$ cat config.mk
export PLATFORM = asap7
export DESIGN_NAME = reg_arbiter
export DESIGN_NICKNAME = d
export VERILOG_FILES = /design/src/rtl/reg_arbiter_pkg.sv /design/src/rtl/reg8.sv /design/src/rtl/reg_arbiter_rr_pick.sv /design/src/rtl/reg_arbiter.sv
export SDC_FILE = /design/constraint.sdc
export NUM_CORES = 1
export LEC_CHECK = 0
export BUFFER_PORTS_ARGS = -buffer_cell BUFx4_ASAP7_75t_R
export CELL_PAD_IN_SITES_DETAIL_PLACEMENT = 1
export CELL_PAD_IN_SITES_GLOBAL_PLACEMENT = 2
export CORE_AREA = 1.2 1.2 10.6 10.8
export CORNER = BC
export CTS_CLUSTER_SIZE = 14
export DETAILED_ROUTE_END_ITERATION = 10
export DIE_AREA = 0 0 11.8 12
export GPL_TIMING_DRIVEN = 0
export PLACE_DENSITY_LB_ADDON = 0.1
export SLEW_MARGIN = 15
export SYNTH_ARGS = -nofsm -noshare
export SYNTH_HDL_FRONTEND = slang
export SYNTH_SLANG_ARGS = --single-unit
$ cat constraint.sdc
# times in ps, capacitances in fF
create_clock -name CLK -period 220 [get_ports CLK]
set_input_delay 0 -clock CLK [delete_from_list [all_inputs] [get_ports CLK]]
set_output_delay 0 -clock CLK [all_outputs]
set_load 1 [all_outputs]
$ cat src/rtl/reg_arbiter_pkg.sv
// Shared definitions for the register arbiter: FSM encoding, default sizes
// and the clock period used by benches.
package reg_arbiter_pkg;

  typedef enum logic [1:0] {
    S_IDLE  = 2'd0,
    S_WRITE = 2'd1,
    S_DONE  = 2'd2
  } state_t;

  localparam int unsigned NREQ_DEF  = 4;
  localparam int unsigned WIDTH_DEF = 8;
  localparam int unsigned CLK_PER   = 10;

  // Index width for NREQ requesters, never narrower than one bit.
  function automatic int unsigned idx_w(input int unsigned n);
    return (n > 1) ? $clog2(n) : 1;
  endfunction

endpackage

$ cat src/rtl/reg8.sv
// Shared data register with synchronous reset and load enable.
module reg8 #(
  parameter int unsigned WIDTH = 8
) (
  input  logic             clk,
  input  logic             rst,
  input  logic             ena,
  input  logic [WIDTH-1:0] d,
  output logic [WIDTH-1:0] q
);

  always_ff @(posedge clk) begin
    if (rst)      q <= '0;
    else if (ena) q <= d;
  end

endmodule

$ cat src/rtl/reg_arbiter_rr_pick.sv
// Combinational round-robin selector: first asserted request at or above ptr,
// wrapping from the top requester back to 0.
module rr_pick
  import reg_arbiter_pkg::*;
#(
  parameter int unsigned NREQ = NREQ_DEF,
  parameter int unsigned IW   = idx_w(NREQ_DEF)
) (
  input  logic [NREQ-1:0] req,
  input  logic [IW-1:0]   ptr,
  output logic [IW-1:0]   winner,
  output logic            any_req
);

  logic [NREQ-1:0] rot;
  logic [IW:0]     sum;
  logic            found;

  // Rotate so that bit j of rot is requester (ptr + j) mod NREQ.
  assign rot     = NREQ'({req, req} >> ptr);
  assign any_req = |req;

  always_comb begin
    winner = '0;
    found  = 1'b0;
    sum    = '0;
    for (int unsigned j = 0; j < NREQ; j++) begin
      if (!found && rot[j]) begin
        found = 1'b1;
        sum   = {1'b0, ptr} + (IW+1)'(j);
        if (sum >= (IW+1)'(NREQ)) sum = sum - (IW+1)'(NREQ);
        winner = sum[IW-1:0];
      end
    end
  end

endmodule

$ cat src/rtl/reg_arbiter.sv
// Round-robin arbiter granting NREQ requesters write access to one shared
// register; each transaction runs IDLE -> WRITE -> DONE.
module reg_arbiter
  import reg_arbiter_pkg::*;
#(
  parameter int unsigned NREQ  = NREQ_DEF,
  parameter int unsigned WIDTH = WIDTH_DEF
) (
  input  logic                  CLK,
  input  logic                  RST,
  input  logic [NREQ-1:0]       REQ,
  input  logic [NREQ*WIDTH-1:0] DIN,
  output logic [NREQ-1:0]       GNT,
  output logic [WIDTH-1:0]      R,
  output logic                  DONE,
  output logic                  BUSY,
  output logic [7:0]            WR_CNT
);

  localparam int unsigned IW = idx_w(NREQ);

  state_t            state_q, state_d;
  logic [IW-1:0]     win_q, win_d, ptr_q, ptr_d, pick;
  logic              any_req;
  logic [NREQ-1:0]   gnt_q, gnt_d;
  logic              ena_q, ena_d;
  logic [WIDTH-1:0]  data_q, data_d, slice;
  logic              done_q, done_d;
  logic [7:0]        cnt_q, cnt_d;
  logic              reg_rst;

  rr_pick #(.NREQ(NREQ), .IW(IW)) u_pick (
    .req     (REQ),
    .ptr     (ptr_q),
    .winner  (pick),
    .any_req (any_req)
  );

  always_comb begin
    slice = '0;
    for (int unsigned i = 0; i < NREQ; i++) begin
      if (win_q == IW'(i)) slice = DIN[i*WIDTH +: WIDTH];
    end
  end

  // Register controls are themselves registered, so R and DONE appear one
  // cycle after the DONE state; GNT therefore spans the WRITE and DONE states.
  always_comb begin
    state_d = state_q;
    win_d   = win_q;
    ptr_d   = ptr_q;
    gnt_d   = gnt_q;
    ena_d   = 1'b0;
    data_d  = data_q;
    done_d  = 1'b0;
    cnt_d   = cnt_q;
    unique case (state_q)
      S_IDLE: begin
        gnt_d = '0;
        if (any_req) begin
          win_d   = pick;
          gnt_d   = NREQ'(1) << pick;
          state_d = S_WRITE;
        end
      end
      S_WRITE: begin
        ena_d   = 1'b1;
        data_d  = slice;
        state_d = S_DONE;
      end
      S_DONE: begin
        gnt_d   = '0;
        done_d  = 1'b1;
        cnt_d   = cnt_q + 8'd1;
        ptr_d   = (win_q == IW'(NREQ-1)) ? '0 : win_q + IW'(1);
        state_d = S_IDLE;
      end
      default: state_d = S_IDLE;
    endcase
  end

  always_ff @(posedge CLK) begin
    if (RST) begin
      state_q <= S_IDLE;
      win_q   <= '0;
      ptr_q   <= '0;
      gnt_q   <= '0;
      ena_q   <= 1'b0;
      data_q  <= '0;
      done_q  <= 1'b0;
      cnt_q   <= '0;
    end else begin
      state_q <= state_d;
      win_q   <= win_d;
      ptr_q   <= ptr_d;
      gnt_q   <= gnt_d;
      ena_q   <= ena_d;
      data_q  <= data_d;
      done_q  <= done_d;
      cnt_q   <= cnt_d;
    end
  end

  assign reg_rst = RST;

  reg8 #(.WIDTH(WIDTH)) u_reg (
    .clk (CLK),
    .rst (reg_rst),
    .ena (ena_q),
    .d   (data_q),
    .q   (R)
  );

  assign GNT    = gnt_q;
  assign DONE   = done_q;
  assign BUSY   = (state_q != S_IDLE);
  assign WR_CNT = cnt_q;

endmodule

==> results of run 1 <==
cells in the mapped netlist, drive strengths merged, types with 6 or more instances:
| cell type | instances | area, µm² |
|---|---|---|
| AND2 | 14 | 1.28 |
| AND3 | 10 | 0.889 |
| AOI211 | 7 | 1.22 |
| BUF | 14 | 1.28 |
| DFFHQN | 36 | 10.5 |
| INV | 56 | 2.45 |
| NAND2 | 18 | 1.57 |
| OA211 | 20 | 2.33 |
| OA222 | 6 | 1.05 |
| OAI21 | 12 | 1.40 |
| OR2 | 9 | 0.787 |
worst max-delay path, delay by kind of cell, from the launching register on:
kind                   cells  cell delay (ps)
DFF                        1               50
buffers and inverters      2               45
AOI/OAI and AO/OA          2               44
and+or+nand+nor            1               31
worst max-delay path by stage:
stage               start         to  slack, ps  cells after the start
2_1_floorplan  state_q[0]  WR_CNT[7]         59                      6
3_3_place_gp   state_q[0]  WR_CNT[7]         52                      6
3_5_place_dp   state_q[0]  WR_CNT[7]         52                      6
4_1_cts          win_q[1]  data_q[6]         47                      5
5_1_grt          win_q[1]  data_q[6]         38                      5
6_report         win_q[1]  data_q[6]         47                      5
state kept, by name (all words and copies together), names as in the netlist:
signal	cells
WR_CNT	8
data_q	8
u_reg.q	8
GNT	4
ptr_q	2
state_q	2
win_q	2
DONE	1
ena_q	1
cells by family after synthesis:
family / Yosys count / share of synthesized area
AO/OA/AOI/OAI: 61 / 0.279
XOR/XNOR: 5 / 0.0281
buffers and inverters: 70 / 0.131
flip-flops: 36 / 0.368
AND/OR/NAND/NOR: 60 / 0.193
cell type report:
cell class              count  area, µm²
repair buffers             70       6.74
well taps                  70       2.04
plain buffers              14       1.28
inverters                  56       2.45
multi-input cells         126       14.3
clock buffers               8      0.627
fillers                   610       50.4
flip-flops and latches     36       10.5
per-stage QoR:
stage	hold WS, ps	worst slack (ps)
floorplan	14.6	58.5
global placement	16.4	52.4
detailed placement	16.5	51.6
CTS	0.494	46.7
global route	1.95	38.1
finish	1.26	47.3
power breakdown:
group / total (µW) / leakage (µW) / internal (µW) / switching, µW
clock network: 132 / 0.000391 / 53.0 / 79.3
registers: 280 / 0.00588 / 271 / 9.66
logic: 173 / 0.0169 / 101 / 72.1
total: 586 / 0.0232 / 425 / 161
metal layers:
metal,part of all wire,up-vias
M1,-,929
M2,0.43,1098
M3,0.43,83
M4,0.078,33
M5,0.063,0
M6,0,0
M7,0,-
==> results by group, run 1 <==
Outcome
  – Run status: complete, no violations

Worst setup path
  – Critical path data arrival time: 210 ps
  – Crit-path cells: INVx1 > NAND2x1 > OA222x2 > AOI211x1 > BUFx2
  – Max FO, Critical Path: 10
  – Data required, critical path: 257 ps
  – FF-to-FF End: data_q[6]
  – Class of the most critical setup path: reg -> reg
  – Endpoint class of the critical path: flip-flop
  – Worst path slowest cell: DFFHQNx1
  – Path depth of the worst reg2reg path: 5
  – Register-to-register setup slack: 47 ps
  – Kind of start point of the critical path: flip-flop
  – Longest individual stage delay on the worst path: 50 ps
  – Reg2Reg Launch Point: win_q[1]

Timing
  – Worst relative slew slack: 0.811
  – Final critical path time including I/O delays and setup: 173 ps
  – FMAX: 5790 MHz
  – Final Setup Violations: 0
  – Final Hold Fails: 0
  – Skew final: 3.28 ps
  – Tcrit/Tclk final: 0.785
  – Count of final max-slew check failures: 0
  – Slew @ Worst Pin: 60.4 ps
  – RSZ-0062 raised after global routing: false
  – Sum of negative setup slack: 0 ps

Clocking
  – TritonCTS clock tree: done
  – Clock slew seen by the registers of the worst setup and hold paths: 24 ps
  – Cells resized by post-CTS repair: 0
  – Number of clock buffers inserted by TritonCTS: 5
  – Deepest level of the CTS H-tree: 2
  – Number of buffers inserted for hold repair after clock tree synthesis: 14
  – Post-CTS setup-driven buffer insertion count: 0
  – Root buffer cell: BUFx2
  – CTS sink count: 36
  – Clock insertion delay at the later pin of the skew report: 38 ps
  – Max clock buf depth: 2

Logic synthesis
  – Post-synth top flop: DFFHQNx1
  – Number of warning messages in the yosys log: 1
  – Mapped Avg Cell Area: 0.123 µm²
  – Synthesis-stage register bit count: 36
  – Register area share after synthesis: 0.368
  – Syn Inst Count: 232
  – Total standard cell area after synthesis: 28.5 µm²
  – Proportion of register bits with asynchronous set or reset after synthesis: 0
  – Net Count, Synth: 270
  – Synth unique cells: 29

Final layout
  – Number of diodes added for antenna fixing: 0
  – Design area: 37.9 µm²
  – Final std cells w/o fill: 380
  – Synth-to-layout area growth: 33.0%
  – Final core area utilization: 0.429
  – Final-stage net count: 347
  – Ratio of cells with drive above 1 in the final layout: 0.484
  – Commonest cells after routing, fill and taps aside: INVx1, BUFx4, DFFHQNx1

Detailed routing
  – Drt wl/cell: 1.55 µm
  – Mean number of vias per cell: 5.64
  – Antenna Violating Nets Remaining: 0
  – Count of vias placed by the detailed router: 2143
  – Final wirelength: 589 µm
  – Violation count after the first detailed-route iteration: 47
  – M4 routed wirelength: 46 µm
  – Wire length the detailed router placed on M2: 251 µm
  – Wire length on M3: 252 µm
  – Residual DRC count: 0
  – Drt first pass iters: 4

Pwr
  – Reported leakage power: 0.0232 µW
  – Power density cells: 15500 mW/mm²
  – Final Total Pwr: 586 µW
  – Peak ir drop on the vdd network: 2.86 mV

Floorplan
  – Effective utilization at floorplan: 0.323
  – I/O pin count: 60
  – Core ar.: 88.3 µm²
  – Overall die area: 142 µm²
  – Number of standard-cell rows in the floorplan: 35
  – Width of the chip: 11.8 µm
  – DIE HEIGHT: 12 µm

Hold path
  – Worst min-delay path endpoint: GNT[1]
  – Startpoint of the most critical hold path: REQ[3]
  – Worst hold path stage count: 4
  – Path category of the worst min-delay check: in -> reg

GRT
  – M3 track utilization from global routing: 0.0944
  – Vias in the first global route: 2162
  – Overflow left after global routing: 0
  – Fraction of M4 tracks used by global routing: 0.0251
  – Most Crowded Layer GR: M2
  – Global-route wire length before repair: 977 µm
  – GR Util All Layers: 0.0530
  – Maximum number of pins on one net before global-route repair: 11
  – Grt M2 use: 0.116

Place
  – RePlAce Congestion: 0.501
  – Placed instance area: 36.3 µm²
  – Port-buffer cells: 56
  – Post-detail-place hpwl: 480 µm
  – Total placed cells including tap cells: 358

Flow run
  – Number of maximum-capacitance constraint violations: 0
(Power assumes the default switching activity.)
==> run 2: changes to the inputs <==
- clock period: 220 -> 160 ps (I/O delays scaled with it)
==> results by group, run 2 (synthesis results as in run 1) <==
Pwr
  – Peak ir drop on the vdd network: 4.82 mV (+69%)
  – Power density cells: 22700 mW/mm² (+47%)
  – Reported leakage power: 0.0244 µW (+5.1%)

Floorplan
  – Number of standard-cell rows in the floorplan: 35 (unchanged)
  – I/O pin count: 60 (unchanged)
  – Width of the chip: 11.8 µm (unchanged)
  – DIE HEIGHT: 12 µm (unchanged)
  – Overall die area: 142 µm² (unchanged)
  – Core ar.: 88.3 µm² (unchanged)
  – Effective utilization at floorplan: 0.323 (unchanged)

Place
  – Pre-CTS setup slack: -3.82 ps (-55.4 ps)
  – Port-buffer cells: 56 (unchanged)
  – Post-detail-place hpwl: 477 µm (-0.58%)
  – Total placed cells including tap cells: 358 (unchanged)
  – RePlAce Congestion: 0.503 (+0.42%)

Clocking
  – Deepest level of the CTS H-tree: 2 (unchanged)
  – Clock insertion delay at the later pin of the skew report: 38 ps (about the same)
  – CTS sink count: 36 (unchanged)
  – TritonCTS clock tree: done
  – Max clock buf depth: 2 (unchanged)
  – Number of clock buffers inserted by TritonCTS: 5 (unchanged)
  – Root buffer cell: BUFx2
  – Clock slew seen by the registers of the worst setup and hold paths: 24 ps (about the same)

Timing
  – Hold Slack: 1.53 ps (+0.273 ps)
  – Final Setup Violations: 0 (unchanged)
  – Final worst slack: 2.25 ps (-45.1 ps)
  – Final critical path time including I/O delays and setup: 158 ps (-14.9 ps)
  – FMAX: 6340 MHz (+9.5%)
  – Count of final max-slew check failures: 0 (unchanged)
  – Worst relative slew slack: 0.805 (-0.00631)
  – Skew final: 3.31 ps (+0.0344 ps)
  – Final Hold Fails: 0 (unchanged)
  – RSZ-0062 raised after global routing: false
  – Slew @ Worst Pin: 62.4 ps (+2.02 ps)
  – Tcrit/Tclk final: 0.986 (+0.201)

Final layout
  – Synth-to-layout area growth: 36.5%
  – Number of diodes added for antenna fixing: 0 (unchanged)
  – Ratio of cells with drive above 1 in the final layout: 0.503 (+0.0193)
  – Commonest cells after routing, fill and taps aside: BUFx4, INVx1, DFFHQNx1
  – Final-stage net count: 353 (+1.7%)
  – Commonest non-fill, non-tap cell in the layout: BUFx4
  – Final std cells w/o fill: 386 (+1.6%)

GRT
  – M3 track utilization from global routing: 0.0931 (-0.00126)
  – Overflow left after global routing: 0 (unchanged)
  – GR Util All Layers: 0.0537 (+0.000777)
  – Global-route wire length before repair: 996 µm (+1.9%)
  – Maximum number of pins on one net before global-route repair: 12 (+1)
  – Grt M2 use: 0.124 (+0.00789)
  – Vias in the first global route: 2170 (+0.37%)
  – Most Crowded Layer GR: M2
  – Fraction of M4 tracks used by global routing: 0.0222 (-0.00285)

Hold path
  – Startpoint of the most critical hold path: DIN[7]
  – Path category of the worst min-delay check: in -> reg
  – Worst min-delay path endpoint: data_q[7]
  – Worst hold path stage count: 4 (unchanged)

Worst setup path
  – Kind of start point of the critical path: flip-flop
  – Path depth of the worst reg2reg path: 4 (-1)
  – Endpoint class of the critical path: flip-flop
  – Class of the most critical setup path: reg -> reg
  – Longest individual stage delay on the worst path: 47 ps (-2 ps)
  – Critical path data arrival time: 190 ps (-19 ps)
  – Worst path slowest cell: DFFHQNx1
  – Reg2Reg Launch Point: WR_CNT[2]
  – Max FO, Critical Path: 4 (-6)
  – Register-to-register setup slack: 2 ps (-45 ps)
  – Data required, critical path: 193 ps (-64 ps)
  – Crit-path cells: OR4x1 > OR5x1 > XNOR2x2 > AND2x2
  – FF-to-FF End: WR_CNT[7]

Detailed routing
  – Residual DRC count: 0 (unchanged)
  – Final wirelength: 610 µm (+3.6%)
  – Drt first pass iters: 3 (-1)
  – Count of vias placed by the detailed router: 2171 (+1.3%)
  – Violation count after the first detailed-route iteration: 55 (+17%)
  – Antenna Violating Nets Remaining: 0 (unchanged)
  – Drt wl/cell: 1.58 µm (+2.0%)
  – Mean number of vias per cell: 5.62 (-0.27%)

Outcome
  – Run status: complete, no violations

Flow run
  – Number of maximum-capacitance constraint violations: 0 (unchanged)
==> run 2: cell types whose count changed in the layout (fill, tap and decap cells not counted), sizes merged <==
cell / before / now
BUF: 92 / 98
==> run 2: area by class of cell <==
type	instances	area [µm²]
buffer	14	1.36
sequential	36	10.5
timing repair buffer	76	7.23
tap	70	2.04
fill	587	49.4
clock buffer	8	0.948
inverter	56	2.49
multi-input combinational	126	14.3
==> run 2: layer usage <==
metal / up-vias / wire length (µm) / share of wire
M2: 1106 / 270 / 0.44
M4: 29 / 45 / 0.074
M6: 0 / 0 / 0
M7: - / 0 / 0
M3: 95 / 256 / 0.42
M5: 0 / 38 / 0.062
M1: 941 / - / -
==> run 2: through the flow <==
step,TNS (ps),area [µm²],total power [µW],util
2_1_floorplan,0,28.6,561,-
3_3_place_gp,-31.3,36.3,629,0.412
3_5_place_dp,-22.4,36.3,630,0.412
4_1_cts,-2.43,38.5,888,0.437
5_1_grt,0,38.9,910,0.441
6_report,0,38.9,883,0.441
==> run 2: report_power, final <==
| part | switching, µW | internal [µW] | leakage, µW |
|---|---|---|---|
| sequential | 13.2 | 372 | 0.00588 |
| clock | 115 | 141 | 0.000761 |
| combinational | 101 | 140 | 0.0178 |
==> run 2: worst max path at each step <==
stage | from | end | slack [ps] | cells past startpoint
3_5_place_dp | state_q[0] | WR_CNT[7] | -4 | 6
6_report | WR_CNT[2] | WR_CNT[7] | 2 | 4
5_1_grt | WR_CNT[2] | WR_CNT[7] | 0.2 | 4
3_3_place_gp | win_q[1] | data_q[6] | -5 | 4
4_1_cts | win_q[1] | data_q[6] | -0.7 | 4
2_1_floorplan | state_q[0] | WR_CNT[7] | 0.9 | 6
==> run 2: worst max-delay path: cells and delay by family (launching register included) <==
kind,cells,cell delay [ps]
flip-flops,1,47
AND/OR/NAND/NOR,3,82
XOR/XNOR,1,23
==> run 2: what timing repair did <==
item,in CTS,in global routing
endpoints found under the setup margin,5,10
setup buffers,1,3
pin swaps,1,1
gates cloned,0,0
hold endpoints to repair,9,0
gates resized for setup,0,3
hold buffers,16,0
==> run 3: changes to the inputs <==
- clock period: 160 -> 149 ps (I/O delays scaled with it)
==> results by group, run 3 (synthesis results as in run 1) <==
Detailed routing
  – Final wirelength: 591 µm (-3.1%)
  – Count of vias placed by the detailed router: 2140 (-1.4%)
  – M4 routed wirelength: 51 µm (+13%)
  – Drt wl/cell: 1.52 µm (-3.9%)
  – Drt first pass iters: 3 (unchanged)
  – Wire length on M3: 246 µm (-3.9%)
  – Wire length the detailed router placed on M2: 252 µm (-6.7%)
  – Antenna Violating Nets Remaining: 0 (unchanged)
  – Mean number of vias per cell: 5.50 (-2.2%)
  – Residual DRC count: 0 (unchanged)
  – Violation count after the first detailed-route iteration: 43 (-22%)

Timing
  – FMAX: 6490 MHz (+2.4%)
  – Final worst slack: -5.01 ps (-7.26 ps)
  – Tcrit/Tclk final: 1.03 (+0.0477)
  – Count of final max-slew check failures: 0 (unchanged)
  – Sum of negative setup slack: -5.01 ps (-5.01 ps)
  – Skew final: 3.30 ps (-0.0143 ps)
  – RSZ-0062 raised after global routing: true
  – Final Setup Violations: 1 (+1)
  – Final Hold Fails: 0 (unchanged)
  – Slew @ Worst Pin: 42.8 ps (-19.6 ps)
  – Worst relative slew slack: 0.866 (+0.0613)
  – Final critical path time including I/O delays and setup: 154 ps (-3.74 ps)

Hold path
  – Path category of the worst min-delay check: in -> reg

Pwr
  – Share of total power in sequential cells: 0.477 (+0.040)
  – Switching power share of the total: 0.276 (+0.0156)
  – Internal Dissipation: 630 µW (-3.6%)
  – Reported leakage power: 0.0249 µW (+2.2%)
  – Combinational fraction of design power: 0.299 (+0.026)
  – Sw Pwr: 239 µW (+4.4%)
  – Power density cells: 22300 mW/mm² (-1.8%)
  – Peak ir drop on the vdd network: 4.72 mV (-2.0%)
  – Clock share of power: 0.224 (-0.066)

Final layout
  – Final-stage net count: 356 (+0.85%)
  – Synth-to-layout area growth: 36.9%
  – Commonest non-fill, non-tap cell in the layout: BUFx4
  – Register Area: 10.5 µm² (+0.14%)
  – Combined area of the multi-input logic cells: 14.3 µm² (unchanged)
  – Ratio of cells with drive above 1 in the final layout: 0.514 (+0.0109)
  – Number of diodes added for antenna fixing: 0 (unchanged)
  – Fillers: 610 (+3.9%)
  – Commonest cells after routing, fill and taps aside: BUFx4, INVx1, DFFHQNx1

Flow run
  – Number of maximum-capacitance constraint violations: 0 (unchanged)

Worst setup path
  – Crit-path cells: BUFx6f > INVx4 > BUFx6f > OR5x1 > XNOR2x2 > AND2x2
  – Class of the most critical setup path: reg -> reg
  – Worst path slowest cell: DFFHQNx1
  – Most common cell on crit path: BUFx6f
  – Data required, critical path: 181 ps (-12 ps)
  – Endpoint class of the critical path: flip-flop
  – Kind of start point of the critical path: flip-flop
  – Critical path data arrival time: 186 ps (-5 ps)
  – Max FO, Critical Path: 10 (+6)
  – Longest individual stage delay on the worst path: 41 ps (-6 ps)

Clocking
  – Clock insertion delay at the later pin of the skew report: 38 ps (about the same)
  – CTS sink count: 36 (unchanged)
  – Root buffer cell: BUFx2
  – Number of clock buffers inserted by TritonCTS: 5 (unchanged)
  – Deepest level of the CTS H-tree: 2 (unchanged)
  – Max clock buf depth: 2 (unchanged)
  – Clock slew seen by the registers of the worst setup and hold paths: 22 ps (-2 ps)
  – TritonCTS clock tree: done

Floorplan
  – Core ar.: 88.3 µm² (unchanged)
  – Overall die area: 142 µm² (unchanged)
  – Effective utilization at floorplan: 0.323 (unchanged)
  – Number of standard-cell rows in the floorplan: 35 (unchanged)
  – Width of the chip: 11.8 µm (unchanged)
  – I/O pin count: 60 (unchanged)
  – DIE HEIGHT: 12 µm (unchanged)

GRT
  – Maximum number of pins on one net before global-route repair: 11 (-1)
  – GR Util All Layers: 0.0527 (-0.00108)
  – Vias in the first global route: 2181 (+0.51%)
  – Fraction of M4 tracks used by global routing: 0.0239 (+0.00171)
  – Most Crowded Layer GR: M2
  – Grt M2 use: 0.119 (-0.00521)
  – M3 track utilization from global routing: 0.0906 (-0.00253)
  – Global-route wire length before repair: 974 µm (-2.2%)
  – Overflow left after global routing: 0 (unchanged)

Place
  – RePlAce Congestion: 0.501 (-0.44%)
  – Post-detail-place hpwl: 472 µm (-1.1%)
  – Port-buffer cells: 56 (unchanged)
  – Pre-CTS setup slack: -15.1 ps (-11.3 ps)

Outcome
  – Run status: complete, but fails checks
  – Violations in the final reports: setup timing
## run 3: changes by cell type in the layout (fill, tap and decap cells not counted), sizes merged
cell,before,now
BUF,98,101
## run 3: per-stage QoR
step | util | instances | hold slack (ps) | total power [µW] | area, µm²
5_1_grt | 0.442 | 389 | 0.431 | 900 | 39.0
6_report | 0.442 | 389 | 0.975 | 869 | 39.0
3_3_place_gp | 0.412 | 358 | 16.4 | 676 | 36.4
3_5_place_dp | 0.412 | 358 | 16.7 | 677 | 36.4
2_1_floorplan | - | 232 | 14.6 | 603 | 28.6
4_1_cts | 0.440 | 388 | 0.557 | 876 | 38.9
## run 3: repair_timing
action | CTS | global route
hold endpoints to repair | 9 | 0
gates resized for setup | 6 | 4
setup buffers | 6 | 2
hold buffers | 16 | 0
pin swaps | 4 | 2
endpoints found under the setup margin | 13 | 6
## run 3: worst max-delay path: cells and delay by family (launching register included)
| kind | cells | cell delay (ps) |
|---|---|---|
| simple gates | 2 | 44 |
| flops | 1 | 41 |
| buf+inv | 3 | 39 |
| xor+xnor | 1 | 23 |
## run 3: final cells by class
class                           count  share of cell area
Buffer                             13              0.0359
Clock buffer                        8              0.0161
Inverter                           56              0.0646
Multi-Input combinational cell    126               0.367
Sequential cell                    36               0.269
Tap cell                           70              0.0523
Timing Repair Buffer               80               0.194
## run 3: worst paths after layout
| path | start | to | slack [ps] | cells after the start |
|---|---|---|---|---|
| min | DIN[7] | data_q[7] | 1 | 4 |
| max | state_q[0] | WR_CNT[7] | -5 | 6 |
| min reg2reg | GNT[3] | GNT[3] | 47 | 2 |
| max reg2reg | state_q[0] | WR_CNT[7] | -5 | 6 |
## run 3: power groups by stage
stage	logic [µW]	registers [µW]	clock network, µW
after floorplan	176	427	0
after global placement	247	429	0
after detailed placement	248	429	0
after CTS	263	414	199
after global routing	274	416	210
final	260	414	195
## run 3: per-layer routing
layer / part of all wire / vias to the layer above
M5: 0.069 / 0
M2: 0.43 / 1068
M1: - / 947
M3: 0.42 / 91
M4: 0.086 / 34
M6: 0 / 0
M7: 0 / -
